$ cat src/rtl/ntt_bfu_pkg.sv
// Shared constants for the NTT butterfly datapath (Kyber, q = 3329).
// DW_DEF : coefficient / twiddle width
// Q_DEF  : modulus
// BK_DEF : Barrett shift k, (Q-1)^2 < 2^BK
// BM_DEF : Barrett constant floor(2^BK / Q)
package ntt_bfu_pkg;

  localparam int DW_DEF = 12;
  localparam int Q_DEF  = 3329;
  localparam int BK_DEF = 24;
  localparam int BM_DEF = 5039;

endpackage

$ cat src/rtl/ntt_bfu_mod_mul_barrett.sv
// Pipelined Barrett modular multiplier: z = (x * y) mod Q, latency 4.
// Ports:
//   clk, rst_n  : clock, asynchronous active-low reset
//   x, y, vin   : operands (< Q) and their valid flag
//   z, vout     : reduced product and its valid flag, 4 cycles later
module mod_mul_barrett
  import ntt_bfu_pkg::*;
#(
  parameter int DATA_W = DW_DEF,
  parameter int Q      = Q_DEF,
  parameter int BK     = BK_DEF,
  parameter int BM     = BM_DEF
) (
  input  logic              clk,
  input  logic              rst_n,
  input  logic [DATA_W-1:0] x,
  input  logic [DATA_W-1:0] y,
  input  logic              vin,
  output logic [DATA_W-1:0] z,
  output logic              vout
);

  localparam int PW = 2 * DATA_W;        // full product width
  localparam int MW = PW + DATA_W + 1;   // product times Barrett constant
  localparam int RW = DATA_W + 1;        // residue in [0, 2Q)
  localparam int QW = MW - BK;           // quotient estimate width

  // Single conditional subtraction: maps [0, 2Q) onto [0, Q).
  function automatic logic [RW-1:0] csub(input logic [RW-1:0] v);
    return (v >= RW'(Q)) ? v - RW'(Q) : v;
  endfunction

  logic [PW-1:0] prod_p1, prod_p2;
  logic [QW-1:0] quot_p2;
  logic [RW-1:0] res_p3;
  logic          vld_p1, vld_p2, vld_p3;

  always_ff @(posedge clk or negedge rst_n) begin
    if (!rst_n) begin
      prod_p1 <= '0;
      vld_p1  <= 1'b0;
      prod_p2 <= '0;
      quot_p2 <= '0;
      vld_p2  <= 1'b0;
      res_p3  <= '0;
      vld_p3  <= 1'b0;
      z       <= '0;
      vout    <= 1'b0;
    end else begin
      // S1: raw product
      prod_p1 <= PW'(x) * PW'(y);
      vld_p1  <= vin;
      // S2: quotient estimate, never above the true quotient
      quot_p2 <= QW'((MW'(prod_p1) * MW'(BM)) >> BK);
      prod_p2 <= prod_p1;
      vld_p2  <= vld_p1;
      // S3: residue, the estimate is short by at most one Q
      res_p3  <= RW'(prod_p2 - PW'(quot_p2) * PW'(Q));
      vld_p3  <= vld_p2;
      // S4: final reduction
      z       <= DATA_W'(csub(res_p3));
      vout    <= vld_p3;
    end
  end

endmodule

$ cat src/rtl/ntt_bfu.sv
// Cooley-Tukey butterfly for the NTT datapath, modulus Q = 3329.
// out_a = (a + w*b) mod Q, out_b = (a - w*b) mod Q, fixed latency 5,
// one butterfly per cycle, no stalls.
// Ports:
//   clk, rst_n            : clock, asynchronous active-low reset
//   in_valid              : operands valid (from address generator enable)
//   in_a, in_b, in_w      : coefficients and twiddle, all < Q
//   out_valid             : results valid (to address generator valid)
//   out_a, out_b          : butterfly results
module ntt_bfu
  import ntt_bfu_pkg::*;
#(
  parameter int DATA_W = DW_DEF,
  parameter int Q      = Q_DEF,
  parameter int BK     = BK_DEF,
  parameter int BM     = BM_DEF
) (
  input  logic              clk,
  input  logic              rst_n,
  input  logic              in_valid,
  input  logic [DATA_W-1:0] in_a,
  input  logic [DATA_W-1:0] in_b,
  input  logic [DATA_W-1:0] in_w,
  output logic              out_valid,
  output logic [DATA_W-1:0] out_a,
  output logic [DATA_W-1:0] out_b
);

  localparam int RW = DATA_W + 1;

  function automatic logic [RW-1:0] csub(input logic [RW-1:0] v);
    return (v >= RW'(Q)) ? v - RW'(Q) : v;
  endfunction

  logic [DATA_W-1:0] m_p4;
  logic              vld_p4;
  logic [DATA_W-1:0] a_p1, a_p2, a_p3, a_p4;
  logic [RW-1:0]     sum_p4, dif_p4;

  mod_mul_barrett #(
    .DATA_W (DATA_W),
    .Q      (Q),
    .BK     (BK),
    .BM     (BM)
  ) u_mul (
    .clk   (clk),
    .rst_n (rst_n),
    .x     (in_w),
    .y     (in_b),
    .vin   (in_valid),
    .z     (m_p4),
    .vout  (vld_p4)
  );

  // S1..S4: a travels alongside the multiplier pipeline
  always_ff @(posedge clk or negedge rst_n) begin
    if (!rst_n) begin
      a_p1 <= '0;
      a_p2 <= '0;
      a_p3 <= '0;
      a_p4 <= '0;
    end else begin
      a_p1 <= in_a;
      a_p2 <= a_p1;
      a_p3 <= a_p2;
      a_p4 <= a_p3;
    end
  end

  // S5: add/sub; Q is added before subtracting so the difference stays positive
  always_comb begin
    sum_p4 = RW'(a_p4) + RW'(m_p4);
    dif_p4 = RW'(a_p4) + RW'(Q) - RW'(m_p4);
  end

  always_ff @(posedge clk or negedge rst_n) begin
    if (!rst_n) begin
      out_a     <= '0;
      out_b     <= '0;
      out_valid <= 1'b0;
    end else begin
      out_a     <= DATA_W'(csub(sum_p4));
      out_b     <= DATA_W'(csub(dif_p4));
      out_valid <= vld_p4;
    end
  end

endmodule
$ cat config.mk
export PLATFORM = asap7
export DESIGN_NAME = ntt_bfu
export DESIGN_NICKNAME = d
export VERILOG_FILES = /design/src/rtl/ntt_bfu_pkg.sv /design/src/rtl/ntt_bfu_mod_mul_barrett.sv /design/src/rtl/ntt_bfu.sv
export SDC_FILE = /design/constraint.sdc
export NUM_CORES = 1
export LEC_CHECK = 0
export BUFFER_PORTS_ARGS = -buffer_cell BUFx3_ASAP7_75t_R
export CAP_MARGIN = 20
export CORE_AREA = 2 2 22 22.2
export CORNER = BC
export DETAILED_ROUTE_END_ITERATION = 10
export DIE_AREA = 0 0 24 24.2
export PLACE_DENSITY = 0.8
export SLEW_MARGIN = 15
export SYNTH_ARGS = -nofsm -noshare
export SYNTH_HDL_FRONTEND = slang
export SYNTH_SLANG_ARGS = --single-unit
$ cat constraint.sdc
# times in ps, capacitances in fF
create_clock -name clk -period 840 [get_ports clk]
set_input_delay 42 -clock clk [delete_from_list [all_inputs] [get_ports clk]]
set_output_delay 42 -clock clk [all_outputs]
set_load 1 [all_outputs]
# After elaboration in Yosys (flattened, before gate mapping)
# Cells that the tools add are included.
dict set report op_classes {
  n_addsub 7
  mul 3
  magnitude_cmp 3
  mux 3
}
# operator count
set ops {}
lappend ops {{$ge A13 B12 Y1 const B} 3}
lappend ops {{$mul A24 B13 Y37 const B} 1}
lappend ops {{$mux W12} 3}
lappend ops {{$sub A12 B12 Y12 const B} 3}
lappend ops {{$mul A12 B12 Y24} 1}
lappend ops {{$add A12 B12 Y13} 1}
lappend ops {{$add A12 B12 Y13 const B} 1}
lappend ops {{$mul A13 B12 Y13 const B} 1}
lappend ops {{$sub A13 B12 Y13} 1}
lappend ops {{$sub A13 B13 Y13} 1}
dict set report totals {
  ff_bits 152
  inputBits 39
  out_inout_bits 25
  elab_cells 32
}

# Depth between registers and ports, before layout
# Gate-level depths: netlist (run 1).
dict set report depth {
  ltp_word 4
  ltp_mapped 23
  mapped_depth_nobuf 20
}

# By module
# From an unflattened synthesis (run 1), not the netlist that was laid out.
dict set report hier_totals {
  cells_unflattened 1939
  hier_area_um2 256.550
}
# module n_inst cells_per_inst area_each_um2 seq_area_each_um2
set modules_own_cells {}
lappend modules_own_cells {mod_mul_barrett 1 1473 187.003 29.947}
lappend modules_own_cells {ntt_bfu 1 466 69.547 27.673}

# Worst setup path after synthesis (run 1)
# No wires, ideal clock.
dict set report synth_timing {
  path_type {reg2reg}
  start {register u_mul.prod_p1[21]}
  end {register u_mul.quot_p2[9]}
  setup_time_ps 14.7
  arrival_time_ps 595.7
  required_time_ps 825.3
  setup_slack_ps 229.6
  stages_incl_launch_ff 20
  path_buffers 1
  synth_period_minus_slack_ps 610.4
  path_cell_list {DFFASRHQNx1 -> BUFx2 -> INVx1 -> FAx1 -> INVx1 -> FAx1 -> FAx1 -> FAx1 -> INVx1 -> FAx1 -> XOR2x2 -> NAND2x1 -> OR3x1 -> NOR2x1 -> AND4x1 -> OA21x2 -> OR3x1 -> NAND2x1 -> OA33x2 -> XNOR2x2}
}
dict set report synth_between {
  elab_chain_len 1
}
# element line
set synth_rtl {}
lappend synth_rtl {{start: declaration} ntt_bfu_mod_mul_barrett.sv:33} ;# logic [PW-1:0] prod_p1, prod_p2;
lappend synth_rtl {{start signal: assignment} ntt_bfu_mod_mul_barrett.sv:51} ;# prod_p1 <= PW'(x) * PW'(y);
lappend synth_rtl {{$mul A24 B13 Y37} ntt_bfu_mod_mul_barrett.sv:54} ;# quot_p2 <= QW'((MW'(prod_p1) * MW'(BM)) >> BK);
lappend synth_rtl {{end signal: assignment} ntt_bfu_mod_mul_barrett.sv:54}
lappend synth_rtl {{end: declaration} ntt_bfu_mod_mul_barrett.sv:34} ;# logic [QW-1:0] quot_p2;
# Every way passes these cells.

# Worst setup path in the final report (run 1)
# Ends and elaborated chain as after synthesis.

==> results of run 1 <==
-- registers in the layout, indices dropped and copies added, names as in the netlist, 13 cells and up --
register / cells
u_mul.prod_p1: 24
u_mul.prod_p2: 13
u_mul.quot_p2: 13
u_mul.res_p3: 13
-- synthesized netlist by cell type, types with 6 or more instances --
cell                     count  share of area
OR4x1_ASAP7_75t_R            8         0.0034
OR2x2_ASAP7_75t_R           45          0.016
AO32x1_ASAP7_75t_R           9         0.0044
DFFASRHQNx1_ASAP7_75t_R    152           0.24
FAx1_ASAP7_75t_R           240           0.20
AO22x1_ASAP7_75t_R           6         0.0033
OA21x2_ASAP7_75t_R          41          0.017
MAJx2_ASAP7_75t_R           59          0.032
AND2x2_ASAP7_75t_R         195          0.071
XOR2x2_ASAP7_75t_R          89          0.059
INVx1_ASAP7_75t_R          432          0.078
AND4x1_ASAP7_75t_R           7         0.0030
AOI21x1_ASAP7_75t_R         16         0.0077
OR3x1_ASAP7_75t_R           29          0.011
BUFx2_ASAP7_75t_R           39          0.012
XNOR2x2_ASAP7_75t_R        191           0.13
NOR2x1_ASAP7_75t_R          50          0.018
OAI21x1_ASAP7_75t_R         17         0.0082
NAND2x1_ASAP7_75t_R         77          0.028
AND3x1_ASAP7_75t_R          29          0.011
OA211x2_ASAP7_75t_R         15         0.0073
AO21x1_ASAP7_75t_R          43          0.016
-- through the flow --
step	hold WS, ps	instances	area (sq um)
6_report	8.47	2221	263
5_1_grt	6.88	2221	263
4_1_cts	0.371	2219	263
3_5_place_dp	31.1	2146	254
3_3_place_gp	30.9	2146	254
2_1_floorplan	25.1	1977	247
-- worst max-delay path, cell delays in order, from the launching register on --
cell and delay [ps]:
DFFASRHQNx1_ASAP7_75t_R 69, INVx1_ASAP7_75t_R 53, FAx1_ASAP7_75t_R 76, INVx1_ASAP7_75t_R 23, FAx1_ASAP7_75t_R 50, FAx1_ASAP7_75t_R 51, FAx1_ASAP7_75t_R 36, INVx1_ASAP7_75t_R 16
FAx1_ASAP7_75t_R 68, XOR2x2_ASAP7_75t_R 38, NAND2x1_ASAP7_75t_R 8, OR3x1_ASAP7_75t_R 26, NOR2x1_ASAP7_75t_R 19, AND4x1_ASAP7_75t_R 24, OA21x2_ASAP7_75t_R 16, OR3x1_ASAP7_75t_R 12
NAND2x1_ASAP7_75t_R 9, OA33x2_ASAP7_75t_R 26, XNOR2x2_ASAP7_75t_R 21
-- cells by family (layout without fill, tap and decap cells) --
family          after synthesis  after routing  synth area share
xor+xnor                    283            283             0.189
flops                       152            152             0.239
compound gates              169            169            0.0802
fa+ha+maj                   299            299             0.236
simple gates                446            446             0.164
other cells                   1            152          0.000182
buf+inv                     476            572            0.0922
-- area by class of cell --
type / count / area, sq um / share of cell area
multi-input combinational: 1197 / 161 / 0.612
inverter: 433 / 19.0 / 0.0720
tap: 148 / 4.32 / 0.0164
sequential: 152 / 57.6 / 0.219
timing repair buffer: 107 / 8.79 / 0.0334
tie: 152 / 6.65 / 0.0253
clock buffer: 20 / 3.79 / 0.0144
clock inverter: 12 / 2.10 / 0.00798
-- metal layers --
metal,global-route usage,up-vias,wire length [um]
M2,0.155,8198,1080
M4,0.0107,106,247
M1,-,5248,-
M5,0.0194,0,101
M3,0.205,632,2300
M7,0,-,0
M6,0,0,0
-- timing repair --
action                                 in CTS  in global routing
hold buffers                               41                  2
setup endpoints to repair                   0                  0
setup buffers                               0                  0
endpoints found under the hold margin      23                  2
-- worst paths after layout --
check                                         endpoint  slack, ps  depth (start not counted)
min in group asynchronous           out_b[8]$_DFF_PN0_         13                          3
hold / removal              u_mul.prod_p1[1]$_DFF_PN0_          8                          3
hold reg to reg                      a_p4[2]$_DFF_PN0_         27                          1
setup / recovery            u_mul.quot_p2[9]$_DFF_PN0_        178                         18
max in group asynchronous  u_mul.prod_p1[10]$_DFF_PN0_        695                          4
setup reg to reg            u_mul.quot_p2[9]$_DFF_PN0_        178                         18
==> out/metrics.cfg, run 1 <==
[status]
outcome = completed

[placement]
pre_cts_ws_ps = 184
port-buffer-count = 63
routabilityCongestion = 0.577
dp.final_hpwl_um = 3270

[sta]
setup_slack_ps = 178
final.setup_skew_ps = 4.79
timing_worst_slew_pin_value_ps = 226
post-route-min-period_ps = 662
drv_slew = 0
slew_headroom = 0.295
finalCritPeriodShare = 0.788
report.final.hold_viol_count = 0
totalNegativeSetupSlack_ps = 0
setup_repair_after_global_routing_missed_its_margin = false
setup-violations-final = 0
max_clock_freq_mhz = 1510

[clocking]
num_cts_buffers = 17
clk_root_buffer_cell = BUFx4_ASAP7_75t_R
worst_setup_hold_path_clk_slew_ps = 15
htree_levels = 4
cts_repair_resize_count = 0
clk_latency_ps = 64
clock_tree.buffer_depth = 2
tritoncts = done
clock_sink_count = 152

[drt]
avgViaCountPerCell = 6.39
detail_route.iter0.violations = 406
antenna_left = 0
wl_per_cell_um = 1.68
postRouteWirelength_um = 3740
drt_pass1_iterations = 4
detailroute.via_count = 14200
drt_drc_violations_left = 0

[synthesis]
yosys_most_used_dff = DFFASRHQNx1_ASAP7_75t_R
postSynth.asyncResetShare = 1.00
mappedNetlistArea_sq_um = 241
ys_seq_elements = 152
synth_seq_area_share = 0.239
synthCells = 1826
yosysWarnings = 1
syn_avg_cell_area_sq_um = 0.132
yosys.cell_types.count = 42

[die]
fp-row-count = 74
io_pins = 64
fp.coreArea_sq_um = 398
fp.dieArea_sq_um = 581
chipHeight_um = 24.2
die-width_um = 24
initial_utilization = 0.605

[hold_path]
worst_hold_startpoint = in_b[1]
hold_path.class = in -> reg

[cells_and_area]
fin_util = 0.661
fillers = 1873
mostFrequentLayoutCell = INVx1_ASAP7_75t_R
fin_nets = 2339
post_route_cells_drive_above_1_share = 0.380
num_antenna_cells = 0
layout-area-overhead-vs-synth_pct = 9.28
layout_common_cells = 432 x INVx1_ASAP7_75t_R, 240 x FAx1_ASAP7_75t_R, 195 x AND2x2_ASAP7_75t_R, 191 x XNOR2x2_ASAP7_75t_R

[global_routing]
via_count_of_the_first_global_routing_pass = 14500
grt_start_max_net_pins = 91
grt.total_usage = 0.0817
wire_length_of_the_first_global_routing_pass_um = 6500
overflow = 0

[setup_path]
critPathLaunchType = register
worstSetupEndpointType = register
arrival_ps = 710
path_class = reg -> reg
crit-reg2reg-launch = u_mul.prod_p1[21]$_DFF_PN0_
crit_fanout = 10
critPathLaunch = u_mul.prod_p1[21]$_DFF_PN0_
worstPathRequired_ps = 888

[run]
max_cap_viols = 0

Power of run 1 is left out: the tool's default activity adds up to more than one toggle a clock period on the data nets, which glitch-free logic cannot reach.
==> run 2, diff against run 1 <==
--- a/config.mk
+++ b/config.mk
@@ -5,6 +5,7 @@
 export SDC_FILE = /design/constraint.sdc
 export NUM_CORES = 1
 export LEC_CHECK = 0
+export ABC_AREA = 1
 export BUFFER_PORTS_ARGS = -buffer_cell BUFx3_ASAP7_75t_R
 export CAP_MARGIN = 20
 export CORE_AREA = 2 2 22 22.2
==> constraint.sdc (replaced) <==
# times in ps, capacitances in fF
create_clock -name clk -period 640 [get_ports clk]
set_input_delay 32 -clock clk [delete_from_list [all_inputs] [get_ports clk]]
set_output_delay 32 -clock clk [all_outputs]
set_load 1 [all_outputs]
==> run 2 against run 1 <==
- the flow now finishes with violations (hold timing)
- sequential share of layout area shrank 0.33 points
- highest routed layer unchanged
- fmax grew 7.8%
- routed wire length grew 4.4%
- worst setup slack lost 150 ps
==> out/metrics.cfg, run 2 <==
[cells_and_area]
post_route_cells_drive_above_1_share = 0.325  ; -0.0554
max_flop_register = u_mul.prod_p1
finalNonFillerCells = 2325  ; +4.7%
largest_reg_flops = 24  ; unchanged
fin_nets = 2443  ; +4.4%
layout_common_cells = 483 x INVx1_ASAP7_75t_R, 240 x FAx1_ASAP7_75t_R, 212 x AND2x2_ASAP7_75t_R, 196 x XOR2x2_ASAP7_75t_R
finished_cell_area_sq_um = 267  ; +1.5%
mostFrequentLayoutCell = INVx1_ASAP7_75t_R
layout-area-overhead-vs-synth_pct = 10.9
num_antenna_cells = 0  ; unchanged

[global_routing]
wire_length_of_the_first_global_routing_pass_um = 6780  ; +4.4%
via_count_of_the_first_global_routing_pass = 14800  ; +2.0%
grt_start_max_net_pins = 113  ; +24%
overflow = 0  ; unchanged
grt.total_usage = 0.0857  ; +0.00403

[run]
max_cap_viols = 0  ; unchanged

[sta]
max_clock_freq_mhz = 1630  ; +7.8%
drv_slew = 0  ; unchanged
timing_worst_slew_pin_value_ps = 207  ; -18.5 ps
finalCritPeriodShare = 0.959  ; +0.171
fin_hold_ws_ps = -5.79  ; -14.3 ps
report.final.hold_viol_count = 13  ; +13
setup_repair_after_global_routing_missed_its_margin = false
post-route-min-period_ps = 614  ; -47.9 ps
totalNegativeSetupSlack_ps = 0  ; unchanged
final.setup_skew_ps = 6.09  ; +1.31 ps
setup-violations-final = 0  ; unchanged
slew_headroom = 0.353  ; +0.0578

[drt]
antenna_left = 0  ; unchanged
wl_per_cell_um = 1.68  ; -0.28%
drt_pass1_iterations = 4  ; unchanged
topRoutingLayerUsed = M5
avgViaCountPerCell = 6.26  ; -2.0%
drt_drc_violations_left = 0  ; unchanged
wl_m4_um = 302  ; +22%
detail_route.iter0.violations = 305  ; -25%
m3_length_um = 2370  ; +3.0%
detailroute.via_count = 14600  ; +2.6%
postRouteWirelength_um = 3900  ; +4.4%
m2_wire_length_um = 1140  ; +5.2%

[setup_path]
worstSetupEndpointType = register
critPathLaunchType = register
critPathLaunch = u_mul.prod_p1[21]$_DFF_PN0_
path_class = reg -> reg
worstPathRequired_ps = 688  ; -200 ps
arrival_ps = 662  ; -48 ps
crit_fanout = 7  ; -3
crit-reg2reg-launch = u_mul.prod_p1[21]$_DFF_PN0_

[clocking]
clock_tree.buffer_depth = 2  ; unchanged
worst_setup_hold_path_clk_slew_ps = 14  ; about the same
tritoncts = done
clock_sink_count = 152  ; unchanged
clk_latency_ps = 66  ; about the same
num_cts_buffers = 17  ; unchanged
htree_levels = 4  ; unchanged
cts_repair_resize_count = 0  ; unchanged
clk_root_buffer_cell = BUFx4_ASAP7_75t_R

[synthesis]
netlist.top_cell.by_area = DFFASRHQNx1_ASAP7_75t_R
synth_seq_area_share = 0.239  ; about the same
synth.most_common_cell = INVx1_ASAP7_75t_R
synthCells = 1893  ; +3.7%
ys_seq_elements = 152  ; unchanged
yosys.area.top_type_share = 0.239  ; about the same
postSynth.asyncResetShare = 1.00  ; unchanged
yosysWarnings = 1  ; unchanged
synth_top_cells_by_count = 483 x INVx1_ASAP7_75t_R, 240 x FAx1_ASAP7_75t_R, 212 x AND2x2_ASAP7_75t_R
synth.top_cells.by_area = DFFASRHQNx1_ASAP7_75t_R 24%, FAx1_ASAP7_75t_R 20%, XOR2x2_ASAP7_75t_R 13%
syn_avg_cell_area_sq_um = 0.127  ; -3.5%
yosys.cell_types.count = 40  ; -4.8%
yosys_most_used_dff = DFFASRHQNx1_ASAP7_75t_R
mappedNetlistArea_sq_um = 241  ; about the same

[placement]
dp.final_hpwl_um = 3270  ; -0.12%
routabilityCongestion = 0.589  ; +2.0%
dpl-instance-area_sq_um = 256  ; +0.70%
port-buffer-count = 63  ; unchanged
dpl.cell_count = 2234  ; +4.1%

[die]
initial_utilization = 0.605  ; about the same
fp.dieArea_sq_um = 581  ; unchanged
die-width_um = 24  ; unchanged
fp.coreArea_sq_um = 398  ; unchanged
chipHeight_um = 24.2  ; unchanged
io_pins = 64  ; unchanged
fp-row-count = 74  ; unchanged

[status]
outcome = complete, but fails checks
failing_checks = hold timing

[hold_path]
hold_path.class = in -> async

run 2: cell count changes after synthesis, sizes merged, moves of 19 or more:
cell,before,now
AND2,195,214
AO21,43,63
INV,433,485
MAJ,59,10
NAND2,77,133
NOR2,50,118
OR2,45,11
OR3,29,2
XNOR2,194,71
XOR2,89,198
run 2: routing by layer:
metal / global-route usage / up-vias
M7: 0 / -
M6: 0 / 0
M5: 0.0159 / 0
M4: 0.0153 / 84
M3: 0.212 / 709
M2: 0.166 / 8393
M1: - / 5366
run 2: what timing repair did:
action                                  CTS  global route
hold buffers                             59             0
endpoints found under the setup margin    0             2
endpoints found under the hold margin    55             0
setup buffers                             0             0
run 2: cell families after synthesis:
kind of cell               synth area share
AOI/OAI and AO/OA                    0.0799
xor gates and xnor gates              0.179
adders and majority gates             0.209
buffers and inverters                0.0986
DFF                                   0.239
other                              0.000182
and+or+nand+nor                       0.194
run 2: final timing paths:
check | endpoint | slack [ps] | depth (start not counted)
max reg2reg | u_mul.quot_p2[9]$_DFF_PN0_ | 26 | 18
max | u_mul.quot_p2[9]$_DFF_PN0_ | 26 | 18
max in group asynchronous | u_mul.quot_p2[7]$_DFF_PN0_ | 572 | 3
min reg2reg | a_p2[11]$_DFF_PN0_ | 29 | 1
min | a_p2[11]$_DFF_PN0_ | -6 | 3
min in group clk | u_mul.prod_p1[0]$_DFF_PN0_ | 8 | 3
run 2: layout make-up:
cell class	count	area [sq um]
multi-input combinational	1223	160
clock buffer	18	3.44
tap	148	4.32
timing repair buffer	133	10.8
fill	1895	131
sequential	152	57.6
tie	152	6.65
inverter	485	21.3
clock inverter	14	3.54
run 2: worst max-delay path: stages, from the launching register on:
cell                     delay [ps]
DFFASRHQNx1_ASAP7_75t_R          60
INVx1_ASAP7_75t_R                47
FAx1_ASAP7_75t_R                 80
INVx1_ASAP7_75t_R                25
FAx1_ASAP7_75t_R                 48
FAx1_ASAP7_75t_R                 50
FAx1_ASAP7_75t_R                 39
INVx1_ASAP7_75t_R                17
FAx1_ASAP7_75t_R                 50
XOR2x2_ASAP7_75t_R               35
AND2x2_ASAP7_75t_R               19
AND2x2_ASAP7_75t_R               16
AND2x2_ASAP7_75t_R               15
AND3x1_ASAP7_75t_R               19
AOI21x1_ASAP7_75t_R              12
OAI21x1_ASAP7_75t_R              17
INVx1_ASAP7_75t_R                10
OAI21x1_ASAP7_75t_R              10
XOR2x2_ASAP7_75t_R               25
run 2: metrics by stage:
stage / utilization / worst slack, ps / hold slack, ps
6_report: 0.671 / 26.4 / -5.79
4_1_cts: 0.671 / 26.6 / 1.49
2_1_floorplan: - / 73.2 / 15.1
3_3_place_gp: 0.643 / 48.9 / 30.9
3_5_place_dp: 0.643 / 34.5 / 31.2
5_1_grt: 0.671 / 1.09 / 5.38
Power of run 2 is left out for the same reason.
==> run 3, diff against run 2 <==
--- a/config.mk
+++ b/config.mk
@@ -8,12 +8,14 @@
 export ABC_AREA = 1
 export BUFFER_PORTS_ARGS = -buffer_cell BUFx3_ASAP7_75t_R
 export CAP_MARGIN = 20
-export CORE_AREA = 2 2 22 22.2
+export CORE_AREA = 2 2 23 23.2
 export CORNER = BC
 export DETAILED_ROUTE_END_ITERATION = 10
-export DIE_AREA = 0 0 24 24.2
+export DIE_AREA = 0 0 25 25.2
 export PLACE_DENSITY = 0.8
 export SLEW_MARGIN = 15
 export SYNTH_ARGS = -nofsm -noshare
 export SYNTH_HDL_FRONTEND = slang
+export SYNTH_HIERARCHICAL = 1
+export SYNTH_MINIMUM_KEEP_SIZE = 0
 export SYNTH_SLANG_ARGS = --single-unit
==> run 3 against run 2 <==
- the flow now finishes without violations
- flip-flop and latch count is the same
- critical path depth up 3
- global-route usage rose by 0.14 points
- via count grew 12%
- fmax up 0.17%
- die area increased by 8.5%
==> out/metrics.cfg, run 3 <==
[drt]
wl_per_cell_um = 1.69  ; +0.53%
drt_drc_violations_left = 0  ; unchanged
detail_route.iter0.violations = 420  ; +38%
drt_pass1_iterations = 4  ; unchanged
postRouteWirelength_um = 4330  ; +11%
detailroute.via_count = 16300  ; +12%
avgViaCountPerCell = 6.33  ; +1.2%
antenna_left = 0  ; unchanged

[synthesis]
synth_seq_area_share = 0.218  ; -0.0209
synth.top_cells.by_area = DFFASRHQNx1_ASAP7_75t_R 22%, FAx1_ASAP7_75t_R 18%, XOR2x2_ASAP7_75t_R 12%
yosysWarnings = 33  ; +32
synth_compound_gate_area_share = 0.111  ; +0.0307
postSynth.asyncResetShare = 1.00  ; unchanged
synthCells = 2128  ; +12%
yosys.area.top_type_share = 0.218  ; -0.0209
syn_avg_cell_area_sq_um = 0.124  ; -2.5%
mappedNetlistArea_sq_um = 264  ; +9.6%
synth.most_common_cell = INVx1_ASAP7_75t_R
synthSimpleGateAreaFrac = 0.214  ; +0.0202
ys_seq_elements = 152  ; unchanged
largest_family_of_logic_cells_by_synthesized_area = simple AND/OR/NAND/NOR gates
synth_xor_xnor_area_share = 0.170  ; -0.00886
yosys.area_share.adder = 0.187  ; -0.0214
yosys.cell_types.count = 38  ; -5.0%
netlist.top_cell.by_area = DFFASRHQNx1_ASAP7_75t_R
synth_top_cells_by_count = 523 x INVx1_ASAP7_75t_R, 234 x FAx1_ASAP7_75t_R, 223 x AND2x2_ASAP7_75t_R
yosys_most_used_dff = DFFASRHQNx1_ASAP7_75t_R

[global_routing]
grt.total_usage = 0.0871  ; +0.00140
global_route_track_usage_on_m4 = 0.0166  ; +0.00130
m2_usage = 0.168  ; +0.00200
busiest_layer = M3
via_count_of_the_first_global_routing_pass = 16800  ; +13%
groute.layer.m3.usage = 0.211  ; -0.000942
grt_start_max_net_pins = 107  ; -5.3%
wire_length_of_the_first_global_routing_pass_um = 7450  ; +9.8%
overflow = 0  ; unchanged

[setup_path]
crit_fanout = 5  ; -2
timing.reg2reg.setup_slack_ps = 27  ; about the same
crit_slowest_cell = FAx1_ASAP7_75t_R
worstSetupEndpointType = register
reg2reg_to = u_mul/quot_p2[8]$_DFF_PN0_
cp_cell_sequence = INVx1 -> FAx1 -> XOR2x2 -> XOR2x2 -> FAx1 -> INVx1 -> FAx1 -> INVx1 -> FAx1 -> XOR2x2 -> AND3x1 -> NAND2x1 -> NOR2x1 -> AND2x2 -> AND2x2 -> INVx1 -> NAND2x1 -> AOI21x1 -> NOR2x1 -> NOR2x1 -> XOR2x2
arrival_ps = 660  ; -2 ps
crit-reg2reg-launch = u_mul/prod_p1[17]$_DFF_PN0_
path_class = reg -> reg
ff2ff_path_depth = 21  ; +3
critPathLaunchType = register
worstPathRequired_ps = 687  ; about the same
max_stage_delay_ps = 88  ; +7 ps

[clocking]
clock_sink_count = 152  ; unchanged
clk_root_buffer_cell = BUFx4_ASAP7_75t_R
worst_setup_hold_path_clk_slew_ps = 13  ; about the same
clk_latency_ps = 67  ; about the same
tritoncts = done
num_cts_buffers = 17  ; unchanged
htree_levels = 4  ; unchanged
clock_tree.buffer_depth = 2  ; unchanged

[cells_and_area]
finished_cell_area_sq_um = 289  ; +8.2%
max_flop_register = u_mul/prod_p1
layout_common_cells = 523 x INVx1_ASAP7_75t_R, 234 x FAx1_ASAP7_75t_R, 223 x AND2x2_ASAP7_75t_R, 201 x XOR2x2_ASAP7_75t_R, 158 x NAND2x1_ASAP7_75t_R
mostFrequentLayoutCell = INVx1_ASAP7_75t_R
fin_nets = 2673  ; +9.4%
largest_reg_flops = 24  ; unchanged
num_antenna_cells = 0  ; unchanged
layout-area-overhead-vs-synth_pct = 9.47
post_route_cells_drive_above_1_share = 0.304  ; -0.0210

[sta]
timing_worst_slew_pin_value_ps = 254  ; +47.3 ps
post-route-min-period_ps = 613  ; -1.02 ps
setup-violations-final = 0  ; unchanged
setup_repair_after_global_routing_missed_its_margin = false
max_clock_freq_mhz = 1630  ; +0.17%
totalNegativeSetupSlack_ps = 0  ; unchanged
drv_slew = 0  ; unchanged
fin_hold_ws_ps = 8.59  ; +14.4 ps
report.final.hold_viol_count = 0  ; -13
slew_headroom = 0.205  ; -0.148
finalCritPeriodShare = 0.957  ; -0.00159
final.setup_skew_ps = 8.17  ; +2.08 ps

[die]
io_pins = 64  ; unchanged
initial_utilization = 0.608  ; +0.00259
die-width_um = 25  ; +4.2%
chipHeight_um = 25.2  ; +4.1%
fp.coreArea_sq_um = 434  ; +9.1%
fp-row-count = 77  ; +4.1%
fp.dieArea_sq_um = 630  ; +8.5%

[status]
outcome = completed

[hold_path]
hold_path.class = in -> async

[placement]
dp.final_hpwl_um = 3810  ; +17%
dpl-instance-area_sq_um = 279  ; +9.0%
routabilityCongestion = 0.590  ; +0.32%
port-buffer-count = 63  ; unchanged

[run]
max_cap_viols = 0  ; unchanged

==> run 3: cell count changes in the layout (fill, tap and decap cells not counted), moves of 13 or more <==
cell                 before  now
OAI21x1_ASAP7_75t_R      30   86
NAND3x1_ASAP7_75t_R       1   14
INVx1_ASAP7_75t_R       483  523
NOR2x1_ASAP7_75t_R      115  147
AOI21x1_ASAP7_75t_R      31   80
NAND2x1_ASAP7_75t_R     129  158
==> run 3: cell type report <==
type	instances	area, sq um
Multi-Input combinational cell	1410	180
Fill cell	2144	145
Sequential cell	152	57.6
Inverter	532	23.5
Timing Repair Buffer	135	11.0
Tie cell	152	6.65
Tap cell	154	4.49
Clock buffer	22	4.20
Clock inverter	10	1.43
==> run 3: routing by layer <==
metal | routed length, um | vias to the layer above
M1 | - | 6116
M2 | 1320 | 9266
M3 | 2590 | 763
M4 | 302 | 107
M5 | 115 | 4
M6 | 0 | 4
M7 | 4 | -
==> run 3: worst max path at each step <==
stage | slack (ps) | depth (start not counted) | from | to
final | 27 | 21 | u_mul/prod_p1[17]$_DFF_PN0_ | u_mul/quot_p2[8]$_DFF_PN0_
after global routing | 6 | 21 | u_mul/prod_p1[17]$_DFF_PN0_ | u_mul/quot_p2[8]$_DFF_PN0_
after CTS | 31 | 21 | u_mul/prod_p1[17]$_DFF_PN0_ | u_mul/quot_p2[8]$_DFF_PN0_
after detailed placement | 37 | 21 | u_mul/prod_p1[17]$_DFF_PN0_ | u_mul/quot_p2[8]$_DFF_PN0_
after global placement | 46 | 21 | u_mul/prod_p1[17]$_DFF_PN0_ | u_mul/quot_p2[8]$_DFF_PN0_
after floorplan | 69 | 21 | u_mul/prod_p1[17]$_DFF_PN0_ | u_mul/quot_p2[8]$_DFF_PN0_
==> run 3: what timing repair did <==
item | in CTS | in global routing
endpoints found under the hold margin | 61 | 0
setup buffers | 0 | 0
endpoints found under the setup margin | 0 | 0
gates resized for setup | 0 | 0
hold buffers | 62 | 0
==> run 3: kinds of logic after synthesis <==
group,after synthesis
AOI/OAI and AO/OA,266
xor gates and xnor gates,280
adders and majority gates,247
buffers and inverters,564
DFF,152
other,2
and+or+nand+nor,617
==> run 3: worst max-delay path, delay by kind of cell, from the launching register on <==
kind	cells	cell delay, ps
AO/OA/AOI/OAI	1	12
XOR/XNOR	4	128
adder cells (fa/ha/maj)	4	211
buffers and inverters	4	73
flip-flops	1	59
AND/OR/NAND/NOR	8	108
==> run 3: stage by stage <==
stage | util | setup slack [ps] | instances
after CTS | 0.665 | 30.7 | 2567
after detailed placement | 0.642 | 36.6 | 2473
after global routing | 0.665 | 5.84 | 2567
after floorplan | - | 68.9 | 2278
final | 0.665 | 27.4 | 2567
after global placement | 0.642 | 45.9 | 2473
Power of run 3 is left out for the same reason.
